File: config.mk
export PLATFORM = ihp-sg13g2
export DESIGN_NAME = shadow_chain_tx_flat
export DESIGN_NICKNAME = d
export VERILOG_FILES = /design/src/rtl/shadow_chain_tx_if.sv /design/src/rtl/shadow_chain_tx.sv /design/src/flat_wrapper.sv
export SDC_FILE = /design/constraint.sdc
export NUM_CORES = 1
export LEC_CHECK = 0
export BUFFER_PORTS_ARGS = -buffer_cell sg13g2_buf_4
export CAP_MARGIN = 20
export CORE_MARGIN = 20
export CORE_UTILIZATION = 40
export DETAILED_ROUTE_END_ITERATION = 12
export PLACE_DENSITY = 0.65
export SLEW_MARGIN = 20
export SYNTH_ARGS = -nofsm -noshare
export SYNTH_HDL_FRONTEND = slang
export SYNTH_SLANG_ARGS = --single-unit
File: constraint.sdc
create_clock -name clk -period 2.5 [get_ports clk]
set_input_delay 0.125 -clock clk [delete_from_list [all_inputs] [get_ports clk]]
set_output_delay 0.125 -clock clk [all_outputs]
set_load 0.1 [all_outputs]
File: src/rtl/shadow_chain_tx_if.sv
// Handshake/bus bundle between a shadow-chain transmitter and its driver/arbiter.
// Signal suffixes are from the transmitter's point of view.
interface shadow_chain_tx_if #(
  parameter int WIDTH = 32
);
  logic             capture_i;
  logic [WIDTH-1:0] cap_data_i;
  logic             dump_cmd_i;
  logic             rearm_i;
  logic             chain_out_o;
  logic             chain_vld_o;
  logic             chain_status_o;
  logic             busy_o;
  logic             overflow_o;

  modport master (
    output capture_i, cap_data_i, dump_cmd_i, rearm_i,
    input  chain_out_o, chain_vld_o, chain_status_o, busy_o, overflow_o
  );

  modport slave (
    input  capture_i, cap_data_i, dump_cmd_i, rearm_i,
    output chain_out_o, chain_vld_o, chain_status_o, busy_o, overflow_o
  );
endinterface

File: src/rtl/shadow_chain_tx.sv
// Shadow-capture chain transmitter: snapshots WIDTH bits on capture and shifts them
// out LSB first on arbiter grant, with optional idle gaps between bits.
module shadow_chain_tx #(
  parameter int WIDTH   = 32,
  parameter int BIT_GAP = 0
) (
  input  logic             clk,
  input  logic             rst_n,
  shadow_chain_tx_if.slave bus
);

  localparam int              CW       = $clog2(WIDTH + 1);
  localparam logic [CW-1:0]   BitLimit = CW'(WIDTH);
  localparam logic [7:0]      GapLimit = 8'(BIT_GAP);

  typedef enum logic [1:0] {
    IDLE,
    LOADED,
    SHIFT,
    DONE
  } state_t;

  state_t           state_q;
  logic [WIDTH-1:0] snap_q;
  logic [CW-1:0]    bitCnt_q;
  logic [7:0]       gapCnt_q;
  logic             chainOut_q;
  logic             chainVld_q;
  logic             status_q;
  logic             busy_q;
  logic             overflow_q;

  // The snapshot is consumed as a shift register, so the next bit is always snap_q[0].
  always_ff @(posedge clk or negedge rst_n) begin
    if (!rst_n) begin
      state_q    <= IDLE;
      snap_q     <= '0;
      bitCnt_q   <= '0;
      gapCnt_q   <= '0;
      chainOut_q <= 1'b0;
      chainVld_q <= 1'b0;
      status_q   <= 1'b0;
      busy_q     <= 1'b0;
      overflow_q <= 1'b0;
    end else if (bus.rearm_i) begin
      state_q    <= IDLE;
      snap_q     <= '0;
      bitCnt_q   <= '0;
      gapCnt_q   <= '0;
      chainOut_q <= 1'b0;
      chainVld_q <= 1'b0;
      status_q   <= 1'b0;
      busy_q     <= 1'b0;
      overflow_q <= 1'b0;
    end else begin
      chainVld_q <= 1'b0;
      unique case (state_q)
        IDLE: begin
          if (bus.capture_i) begin
            snap_q  <= bus.cap_data_i;
            state_q <= LOADED;
          end else if (bus.dump_cmd_i) begin
            state_q  <= DONE;
            status_q <= 1'b1;
          end
        end
        LOADED: begin
          if (bus.capture_i) begin
            snap_q <= bus.cap_data_i;
          end else if (bus.dump_cmd_i) begin
            state_q    <= SHIFT;
            busy_q     <= 1'b1;
            chainOut_q <= snap_q[0];
            chainVld_q <= 1'b1;
            snap_q     <= snap_q >> 1;
            bitCnt_q   <= CW'(1);
            gapCnt_q   <= '0;
          end
        end
        SHIFT: begin
          if (bus.capture_i) begin
            overflow_q <= 1'b1;
          end
          // Completion does not wait for a grant: no trailing gap follows the last bit.
          if (bitCnt_q == BitLimit) begin
            state_q  <= DONE;
            busy_q   <= 1'b0;
            status_q <= 1'b1;
          end else if (bus.dump_cmd_i) begin
            if (gapCnt_q != GapLimit) begin
              gapCnt_q <= gapCnt_q + 8'd1;
            end else begin
              chainOut_q <= snap_q[0];
              chainVld_q <= 1'b1;
              snap_q     <= snap_q >> 1;
              bitCnt_q   <= bitCnt_q + 1'b1;
              gapCnt_q   <= '0;
            end
          end
        end
        DONE: begin
          if (bus.capture_i) begin
            overflow_q <= 1'b1;
          end
        end
      endcase
    end
  end

  assign bus.chain_out_o    = chainOut_q;
  assign bus.chain_vld_o    = chainVld_q;
  assign bus.chain_status_o = status_q;
  assign bus.busy_o         = busy_q;
  assign bus.overflow_o     = overflow_q;

endmodule

File: src/flat_wrapper.sv
// flat-port wrapper written by rule: the top's interface ports become plain ports
module shadow_chain_tx_flat 
#(
  parameter int WIDTH   = 32,
  parameter int BIT_GAP = 0
)
  (clk, rst_n, bus_capture_i, bus_cap_data_i, bus_dump_cmd_i, bus_rearm_i, bus_chain_out_o, bus_chain_vld_o, bus_chain_status_o, bus_busy_o, bus_overflow_o);
  shadow_chain_tx_if #(.WIDTH(WIDTH)) bus_i ();
  input  logic clk;
  input  logic rst_n;
  input wire logic [$bits(bus_i.capture_i)-1:0] bus_capture_i;
  input wire logic [$bits(bus_i.cap_data_i)-1:0] bus_cap_data_i;
  input wire logic [$bits(bus_i.dump_cmd_i)-1:0] bus_dump_cmd_i;
  input wire logic [$bits(bus_i.rearm_i)-1:0] bus_rearm_i;
  output wire logic [$bits(bus_i.chain_out_o)-1:0] bus_chain_out_o;
  output wire logic [$bits(bus_i.chain_vld_o)-1:0] bus_chain_vld_o;
  output wire logic [$bits(bus_i.chain_status_o)-1:0] bus_chain_status_o;
  output wire logic [$bits(bus_i.busy_o)-1:0] bus_busy_o;
  output wire logic [$bits(bus_i.overflow_o)-1:0] bus_overflow_o;
  assign bus_i.capture_i = bus_capture_i;
  assign bus_i.cap_data_i = bus_cap_data_i;
  assign bus_i.dump_cmd_i = bus_dump_cmd_i;
  assign bus_i.rearm_i = bus_rearm_i;
  assign bus_chain_out_o = bus_i.chain_out_o;
  assign bus_chain_vld_o = bus_i.chain_vld_o;
  assign bus_chain_status_o = bus_i.chain_status_o;
  assign bus_busy_o = bus_i.busy_o;
  assign bus_overflow_o = bus_i.overflow_o;
  shadow_chain_tx #(.WIDTH(WIDTH), .BIT_GAP(BIT_GAP)) u_core (.clk(clk), .rst_n(rst_n), .bus(bus_i));
endmodule
==> impl_metrics.json, run 1 <==
{
  "synth-seq-area-share_pct": 50.5,
  "synthesis.area_um2": 5140,
  "crit_start": "u_core.state_q[0]$_DFFE_PN0P_",
  "grt_usage_pct": 5.21,
  "clock_latency_ns": 0.23,
  "slew_viol_final": 0,
  "multi_input_area_um2": 2300,
  "wirelength_um": 8860,
  "grt.overflow.total": 0,
  "cp_top_family": "buffers and inverters",
  "drcViolationCount": 0,
  "internal-power_mw": 1.47,
  "cpMostUsedCell": "buf_1",
  "die_w_um": 153,
  "portBuffers": 41,
  "critPathLaunchType": "flop",
  "syn_inst": 306,
  "fin_total_pwr_mw": 1.79,
  "ant_nets": 0,
  "min_path_type": "input port to asynchronous set/reset pin",
  "power.share.clock_pct": 17.7,
  "yosys.area_share.simple_pct": 20.1,
  "drv_fanout": 0,
  "ys_seq_elements": 53,
  "synth_nets": 343,
  "cts_tree": "built",
  "layout.nets": 406,
  "die_y_um": 153,
  "power.leakage_nw": 431,
  "grt_pass1_wl_um": 14200,
  "htreeDepth": 3,
  "path_clk_slew_ns": 0.05,
  "setup_tns_ns": 0,
  "status": "finished, final reports clean",
  "num_vias": 2220,
  "drt_pass1_iterations": 4,
  "post_drt_via_cell_ratio": 6.00,
  "drt_iter0_drc": 128,
  "power_frac_seq_pct": 69.8,
  "setup_violations": 0,
  "netlist_top_cells_area": "dfrbpq_1 50%, mux2_1 10%, nand2_1 9.7%",
  "postCtsSetupRepairBufs": 0,
  "seq_area_um2": 2600,
  "grt_max_degree": 9,
  "cts_buffers": 9,
  "rsz0062_at_grt": "false",
  "rows": 29,
  "switching_share_pct": 17.9,
  "finish.utilization_pct": 47.7,
  "fillers": 734,
  "worstSetupPathType": "flop to flop",
  "worst_slew_pin_slew_ns": 0.374,
  "ys_types": 29,
  "maxCapViolCount": 0,
  "fin_skew_ns": 0.00462,
  "max_freq_mhz": 620,
  "wl_per_cell_um": 23.9,
  "switchingPower_mw": 0.322,
  "initial_core_util_pct": 41.6,
  "synthXorXnorAreaFrac_pct": 1.98,
  "drive_above_1_share_pct": 15.1,
  "hold_viol_final": 0,
  "cts_resized": 0,
  "endpoint_kind": "flop",
  "crit_required_ns": 2.62,
  "slowest_stage": "o21ai_1",
  "clockBufferDepth": 2,
  "period_minus_slack_ns": 1.61,
  "grt_pass1_vias": 2299,
  "dieArea_um2": 23500,
  "clock-sinks": 53,
  "yosysTopAreaCellShare_pct": 50.5,
  "critPathMaxStageDelay_ns": 0.31,
  "grt_antenna_before_repair": 0,
  "cts_root_buffer": "buf_4",
  "r2r_start": "u_core.state_q[0]$_DFFE_PN0P_",
  "maxSlewHeadroom_pct": 85.1,
  "area_delta_synth_final_pct": 14.7,
  "crit_buf_inv": 3,
  "ir_drop_v": 0.00733,
  "cp.arrival_ns": 1.73,
  "synth.area.mux_share_pct": 11.4,
  "n_antenna_cell": 0,
  "core_area_um2": 12400,
  "tap_cells": 0,
  "synth-compound-area-share_pct": 11.3,
  "fin_crit_sh_pct": 64.5,
  "ios": 42,
  "yosysWarnings": 1,
  "powerDensity_nw_per_um2": 304,
  "combPwrFrac_pct": 12.5,
  "synth_largest_area_cell": "dfrbpq_1",
  "synth_comb_area_leader": "simple AND/OR/NAND/NOR gates",
  "critPathMaxFanout": 8,
  "gp_congestion": 0.509,
  "crit_chain": "buf_1 -> nand2b_1 -> o21ai_1 -> buf_1 -> buf_1 -> nand2_1 -> a21oi_1 -> mux2_1",
  "avgSynthCellArea_um2": 16.8,
  "hold_buffers": 0,
  "dpl.hpwl_um": 6850
}
==> metrics by stage <==
step	hold slack [ns]	setup slack, ns	std cells	cell area [um2]
3_3_place_gp	0.275	0.983	358	5760
3_5_place_dp	0.277	0.892	358	5760
4_1_cts	0.0607	0.861	370	5900
6_report	0.0744	0.888	370	5900
2_1_floorplan	0.222	1.29	306	5140
5_1_grt	0.0476	0.709	370	5900
==> power groups by stage <==
stage	clock network [mW]	logic [mW]	registers [mW]
CTS	0.328	0.226	1.25
floorplan	0	0.138	1.28
finish	0.317	0.225	1.25
global placement	0	0.221	1.27
global route	0.354	0.246	1.26
detailed placement	0	0.225	1.27
==> cells in the final DEF (no fill, tap or decap) <==
master,count
nor4_2,1
and2_1,3
buf_1,32
a22oi_1,1
o21ai_1,16
a21oi_1,42
a21o_1,1
inv_1,9
nand3_1,7
mux2_1,29
or4_1,2
nand2_1,69
and4_1,1
or2_1,1
nand3b_1,1
nor3_1,4
xor2_1,7
buf_4,50
nor2_1,17
or3_1,2
mux2_2,3
and3_1,1
dfrbpq_1,53
nor2b_1,5
nor4_1,2
nand2b_1,5
a21oi_2,2
nand4_1,4
==> metal layers <==
layer	track usage (%)	vias up	wire length, um
Metal1	-	1207	-
Metal2	13.4	988	4880
Metal3	8.09	25	3870
Metal4	0	0	111
Metal5	0	-	0
==> Yosys cell counts (all sizes together) <==
cell type	count
and3	1
nor2	17
nor2b	5
a21o	1
nand3b	1
buf	21
or4	2
mux2	32
or3	2
nand4	4
and4	1
nand2b	5
nor4	3
a22oi	1
nand2	69
or2	1
nor3	4
a21oi	44
dfrbpq	53
o21ai	16
xor2	7
nand3	7
inv	6
and2	3
==> worst register-to-register path: stages, from the launching register on <==
cell	delay (ns)
dfrbpq_1	0.23
buf_1	0.15
nand2b_1	0.08
o21ai_1	0.31
buf_1	0.25
buf_1	0.21
nand2_1	0.08
a21oi_1	0.09
mux2_1	0.11
==> final timing paths <==
path                       depth (start not counted)                                     to  slack (ns)
max                                                8          u_core.snap_q[11]$_DFFE_PN0P_        0.89
min                                                1           u_core.snap_q[9]$_DFFE_PN0P_        0.07
max reg2reg                                        8          u_core.snap_q[11]$_DFFE_PN0P_        0.89
min reg2reg                                        2      u_core.bus.overflow_o$_DFFE_PN0P_        0.29
max in group asynchronous                          4  u_core.bus.chain_status_o$_DFFE_PN0P_        1.66
min in group clk                                   3          u_core.snap_q[31]$_DFFE_PN0P_        0.09
==> state kept, by name, indices dropped and copies added, names as in the netlist <==
| signal | cells |
|---|---|
| u_core.snap_q | 32 |
| u_core.bitCnt_q | 6 |
| u_core.bus.chain_out_o | 1 |
| u_core.state_q | 2 |
| u_core.bus.overflow_o | 1 |
| u_core.bus.chain_status_o | 1 |
| u_core.bus.chain_vld_o | 1 |
| u_core.gapCnt_q | 8 |
| u_core.bus.busy_o | 1 |
==> logic make-up after synthesis <==
family,count (synthesis)
compound gates,62
simple gates,125
xor+xnor,7
mux,32
buf+inv,27
flops,53
==> cell type report <==
class / count / share of cell area, %
flip-flops and latches: 53 / 44.0
repair buffers: 73 / 14.0
inverters: 6 / 0.553
clock buffers: 9 / 2.21
clock inverters: 3 / 0.277
multi-input cells: 226 / 38.9
No activity file was read; power rests on OpenSTA's default activity.
==> run 2: changes to the inputs <==
- clock period: 2.5 -> 1.6 ns (I/O delays scaled with it)
==> run 2 against run 1 <==
Effect of this change:
- cell area is 1.4% higher
- global-route usage down 0.084 points
- largest power group unchanged
- critical path depth decreased by 3
- cell count increased by 1.9%
- fmax increased by 17%
- clock skew up 0.0011 ns
- non-clock buffer count is 7 higher
- clock power grew 53%
- clock-buffer cell count is the same
==> impl_metrics.json, run 2 (synthesized netlist as in run 1, its figures left out) <==
{
  "drt_iter0_drc": 100,
  "portBuffers": 41,
  "switching_share_pct": 17.5,
  "cts_tree": "built",
  "n_antenna_cell": 0,
  "setup_violations": 0,
  "drt_pass1_iterations": 4,
  "layout.nets": 413,
  "hold_viol_final": 0,
  "grt.overflow.total": 0,
  "maxSlewHeadroom_pct": 86.4,
  "drcViolationCount": 0,
  "grt_pass1_wl_um": 13800,
  "wl_metal3_um": 3770,
  "initial_core_util_pct": 41.6,
  "post_drt_via_cell_ratio": 5.86,
  "max_freq_mhz": 727,
  "powerDensity_nw_per_um2": 468,
  "num_vias": 2210,
  "stdcell_area_um2": 5980,
  "cts_root_buffer": "buf_4",
  "crit_chain": "nor4_2 -> a21oi_2 -> a21oi_2 -> buf_1 -> mux2_1",
  "critPathMaxFanout": 8,
  "period_minus_slack_ns": 1.38,
  "r2r_end": "u_core.snap_q[19]$_DFFE_PN0P_",
  "grt_antenna_before_repair": 0,
  "rsz0062_at_grt": "false",
  "cts_resized": 0,
  "largest_reg_flops": 32,
  "crit_start": "u_core.bitCnt_q[0]$_DFFE_PN0P_",
  "dieArea_um2": 23500,
  "wirelength_um": 8680,
  "gp_congestion": 0.508,
  "internal-power_mw": 2.31,
  "metal2Wirelength_um": 4760,
  "drv_fanout": 0,
  "crit_end": "u_core.snap_q[19]$_DFFE_PN0P_",
  "critPathLaunchType": "flop",
  "status": "finished, final reports clean",
  "ir_drop_v": 0.0153,
  "power.share.clock_pct": 17.3,
  "worstSetupPathType": "flop to flop",
  "endpoint_kind": "flop",
  "power_frac_seq_pct": 69.9,
  "clockBufferDepth": 2,
  "tap_cells": 0,
  "reg_top3": "u_core.snap_q: 32 flops, u_core.gapCnt_q: 8 flops, u_core.bitCnt_q: 6 flops",
  "switchingPower_mw": 0.490,
  "final_cell_mix": "69 x nand2_1, 53 x dfrbpq_1, 50 x buf_4, 42 x a21oi_1, 35 x buf_1",
  "cts_buffers": 9,
  "combPwrFrac_pct": 12.9,
  "ant_nets": 0,
  "metal4_length_um": 152,
  "crit_required_ns": 1.72,
  "path_clk_slew_ns": 0.05,
  "fillers": 740,
  "slowest_stage": "buf_1",
  "fin_total_pwr_mw": 2.80,
  "ios": 42,
  "fin_skew_ns": 0.00571,
  "die_y_um": 153,
  "hold_buffers": 0,
  "area_delta_synth_final_pct": 16.3,
  "timing.hold.ws_ns": 0.0486,
  "wl_per_cell_um": 23.0,
  "clock-sinks": 53,
  "cp.arrival_ns": 1.49,
  "finish.utilization_pct": 48.4,
  "final_common_cell": "nand2_1",
  "grt_usage_pct": 5.13,
  "cpMostUsedCell": "a21oi_2",
  "rows": 29,
  "reg2reg_depth": 5,
  "dpl.hpwl_um": 6840,
  "min_path_type": "input port to asynchronous set/reset pin",
  "slew_viol_final": 0,
  "grt_pass1_vias": 2247,
  "maxCapViolCount": 0,
  "die_w_um": 153,
  "rrSetupSlack_ns": 0.22,
  "worst_slew_pin_slew_ns": 0.340,
  "r2r_start": "u_core.bitCnt_q[0]$_DFFE_PN0P_",
  "core_area_um2": 12400,
  "place_area_um2": 5820,
  "setup_tns_ns": 0,
  "fin_crit_sh_pct": 85.9,
  "htreeDepth": 3,
  "power.leakage_nw": 428,
  "postCtsSetupRepairBufs": 0,
  "clock_latency_ns": 0.24,
  "critPathMaxStageDelay_ns": 0.26,
  "regMostFlops": "u_core.snap_q",
  "grt_max_degree": 9,
  "drive_above_1_share_pct": 15.6
}
-- run 2: cell types whose count changed in the layout (fill, tap and decap cells not counted), sizes merged --
cell / previous run / this run
buf: 82 / 88
dlygate4sd3: 0 / 1
-- run 2: worst min-delay path by stage --
stage | cells after the start | startpoint | end
4_1_cts | 3 | bus_cap_data_i[31] | u_core.snap_q[31]$_DFFE_PN0P_
6_report | 1 | rst_n | u_core.snap_q[10]$_DFFE_PN0P_
5_1_grt | 1 | rst_n | u_core.snap_q[10]$_DFFE_PN0P_
2_1_floorplan | 0 | rst_n | u_core.bitCnt_q[0]$_DFFE_PN0P_
3_5_place_dp | 3 | bus_cap_data_i[31] | u_core.snap_q[31]$_DFFE_PN0P_
3_3_place_gp | 3 | bus_cap_data_i[31] | u_core.snap_q[31]$_DFFE_PN0P_
-- run 2: area by class of cell --
type                    count  area [um2]  share of cell area, %
clock inverters             3        16.3                  0.273
clock buffers               9         131                   2.18
repair buffers             80         907                   15.2
inverters                   6        32.7                  0.546
flip-flops and latches     53        2600                   43.4
multi-input cells         226        2300                   38.4
-- run 2: stage by stage --
step,std cells,worst slack [ns]
after CTS,376,0.212
final,377,0.225
after global routing,377,0.112
after floorplan,306,0.391
after global placement,364,0.282
after detailed placement,364,0.225
-- run 2: power by group through the flow --
stage	clock network [mW]	logic [mW]	registers, mW
detailed placement	0	0.363	1.98
floorplan	0	0.216	1.99
global placement	0	0.354	1.98
global route	0.547	0.396	1.96
finish	0.484	0.360	1.96
CTS	0.502	0.362	1.96
-- run 2: worst max-delay path: cells and delay by family (launching register included) --
| family | cells | cell delay, ns |
|---|---|---|
| flip-flops | 1 | 0.23 |
| buffers and inverters | 1 | 0.26 |
| AND/OR/NAND/NOR | 1 | 0.24 |
| multiplexers | 1 | 0.21 |
| AO/OA/AOI/OAI | 2 | 0.32 |
-- run 2: metal layers --
metal / share of wire, % / track usage (%) / vias to the layer above
Metal3: 43 / 8.14 / 25
Metal1: - / - / 1226
Metal4: 1.8 / 0 / 0
Metal2: 55 / 13.0 / 959
Metal5: 0 / 0 / -
==> run 3: changes to the inputs <==
- clock period: 1.6 -> 1.5 ns (I/O delays scaled with it)
==> run 3 against run 2 <==
Effect of this change:
- cell count is the same
- clock skew fell by 0.0026 ns
- fmax grew 2.7%
- register-to-register slack worse by 0.06 ns
- cell area up 0.52%
- clock-buffer cell count is the same
- worst setup slack got worse by 0.064 ns
- die area is the same
- critical path type unchanged
- largest cell class unchanged
- largest power group unchanged
==> impl_metrics.json, run 3 (synthesized netlist as in run 1, its figures left out) <==
{
  "status": "finished, final reports clean",
  "grt_max_degree": 9,
  "final_common_cell": "nand2_1",
  "rrSetupSlack_ns": 0.16,
  "rows": 29,
  "tap_cells": 0,
  "grt.overflow.total": 0,
  "portBuffers": 41,
  "regMostFlops": "u_core.snap_q",
  "die_y_um": 153,
  "num_vias": 2257,
  "setup_tns_ns": 0,
  "cts_resized": 0,
  "fin_crit_sh_pct": 89.2,
  "r2r_end": "u_core.snap_q[29]$_DFFE_PN0P_",
  "layout.nets": 413,
  "reg_top3": "u_core.snap_q: 32 flops, u_core.gapCnt_q: 8 flops, u_core.bitCnt_q: 6 flops",
  "cts_buffers": 9,
  "drt_pass1_iterations": 4,
  "gp_congestion": 0.504,
  "clock-sinks": 53,
  "ios": 42,
  "ant_nets": 0,
  "grt_pass1_vias": 2368,
  "drive_above_1_share_pct": 16.4,
  "area_delta_synth_final_pct": 16.9,
  "worstSetupPathType": "flop to flop",
  "wirelength_um": 8850,
  "slew_viol_final": 0,
  "dieArea_um2": 23500,
  "max_freq_mhz": 747,
  "cts_root_buffer": "buf_4",
  "setup_violations": 0,
  "combPwrFrac_pct": 13.0,
  "cp.arrival_ns": 1.46,
  "clock_latency_ns": 0.24,
  "internal-power_mw": 2.47,
  "hold_buffers": 0,
  "r2r_start": "u_core.state_q[0]$_DFFE_PN0P_",
  "ir_drop_v": 0.00619,
  "powerDensity_nw_per_um2": 500,
  "wl_per_cell_um": 23.5,
  "final_cell_mix": "69 x nand2_1, 53 x dfrbpq_1, 52 x buf_4, 42 x a21oi_1, 32 x buf_1",
  "fillers": 754,
  "core_area_um2": 12400,
  "maxSlewHeadroom_pct": 85.7,
  "drt_iter0_drc": 107,
  "die_w_um": 153,
  "critPathMaxFanout": 8,
  "switchingPower_mw": 0.536,
  "dpl.hpwl_um": 6910,
  "rsz0062_at_grt": "false",
  "period_minus_slack_ns": 1.34,
  "initial_core_util_pct": 41.6,
  "post_drt_via_cell_ratio": 5.99,
  "grt_usage_pct": 5.24,
  "endpoint_kind": "flop",
  "clockBufferDepth": 2,
  "largest_reg_flops": 32,
  "cts_tree": "built",
  "min_path_type": "input port to asynchronous set/reset pin",
  "maxCapViolCount": 0,
  "drv_fanout": 0,
  "postCtsSetupRepairBufs": 0,
  "worst_slew_pin_slew_ns": 0.360,
  "n_antenna_cell": 0,
  "hold_viol_final": 0,
  "instances_no_fill": 377,
  "fin_skew_ns": 0.00310,
  "power.share.clock_pct": 17.5,
  "power.leakage_nw": 422,
  "path_clk_slew_ns": 0.05,
  "drcViolationCount": 0,
  "reg2reg_depth": 8,
  "crit_required_ns": 1.62,
  "switching_share_pct": 17.8,
  "place_inst": 364,
  "htreeDepth": 3,
  "grt_pass1_wl_um": 14300,
  "critPathLaunchType": "flop",
  "power_frac_seq_pct": 69.4,
  "grt_antenna_before_repair": 0
}
## run 3: cell type report
type                            count  area (um2)  area share, %
Sequential cell                    53        2600           43.2
Multi-Input combinational cell    226        2300           38.2
Timing Repair Buffer               80         938           15.6
Clock buffer                        9         131           2.17
Inverter                            6        32.7          0.543
Clock inverter                      3        16.3          0.272
## run 3: routing by layer
layer / wire (um) / global-route usage, %
Metal5: 0 / 0
Metal4: 65 / 0
Metal3: 4090 / 8.61
Metal2: 4700 / 12.8
## run 3: how the worst max path moves through the flow
stage	from	to	slack, ns	cells past startpoint
2_1_floorplan	u_core.bitCnt_q[0]$_DFFE_PN0P_	u_core.snap_q[13]$_DFFE_PN0P_	0.29	5
3_3_place_gp	u_core.bitCnt_q[0]$_DFFE_PN0P_	u_core.snap_q[21]$_DFFE_PN0P_	0.20	5
3_5_place_dp	u_core.bitCnt_q[0]$_DFFE_PN0P_	u_core.snap_q[20]$_DFFE_PN0P_	0.17	5
4_1_cts	u_core.bitCnt_q[0]$_DFFE_PN0P_	u_core.snap_q[20]$_DFFE_PN0P_	0.16	5
5_1_grt	u_core.state_q[0]$_DFFE_PN0P_	u_core.snap_q[6]$_DFFE_PN0P_	0.04	8
6_report	u_core.state_q[0]$_DFFE_PN0P_	u_core.snap_q[29]$_DFFE_PN0P_	0.16	8
## run 3: power by group through the flow
stage	clock network (mW)	registers [mW]	logic, mW
after detailed placement	0	2.11	0.393
final	0.527	2.09	0.391
after global routing	0.596	2.09	0.430
after floorplan	0	2.13	0.230
after global placement	0	2.11	0.385
after CTS	0.549	2.09	0.393
## run 3: metrics by stage
stage	setup WS, ns	utilization, %	power (mW)	instance area, um2	hold WS (ns)
after floorplan	0.291	-	2.36	5140	0.172
after global placement	0.202	47.3	2.50	5850	0.258
after detailed placement	0.172	47.3	2.51	5850	0.262
after CTS	0.161	48.5	3.03	6000	0.00491
after global routing	0.0377	48.6	3.12	6010	0.0155
final	0.161	48.6	3.01	6010	0.0358
## run 3: critical path: stages (launching register included)
cell      delay, ns
dfrbpq_1       0.25
buf_1          0.13
nand2b_1       0.07
o21ai_1        0.15
buf_2          0.16
buf_1          0.18
nand2_1        0.08
a21oi_1        0.09
mux2_2         0.12
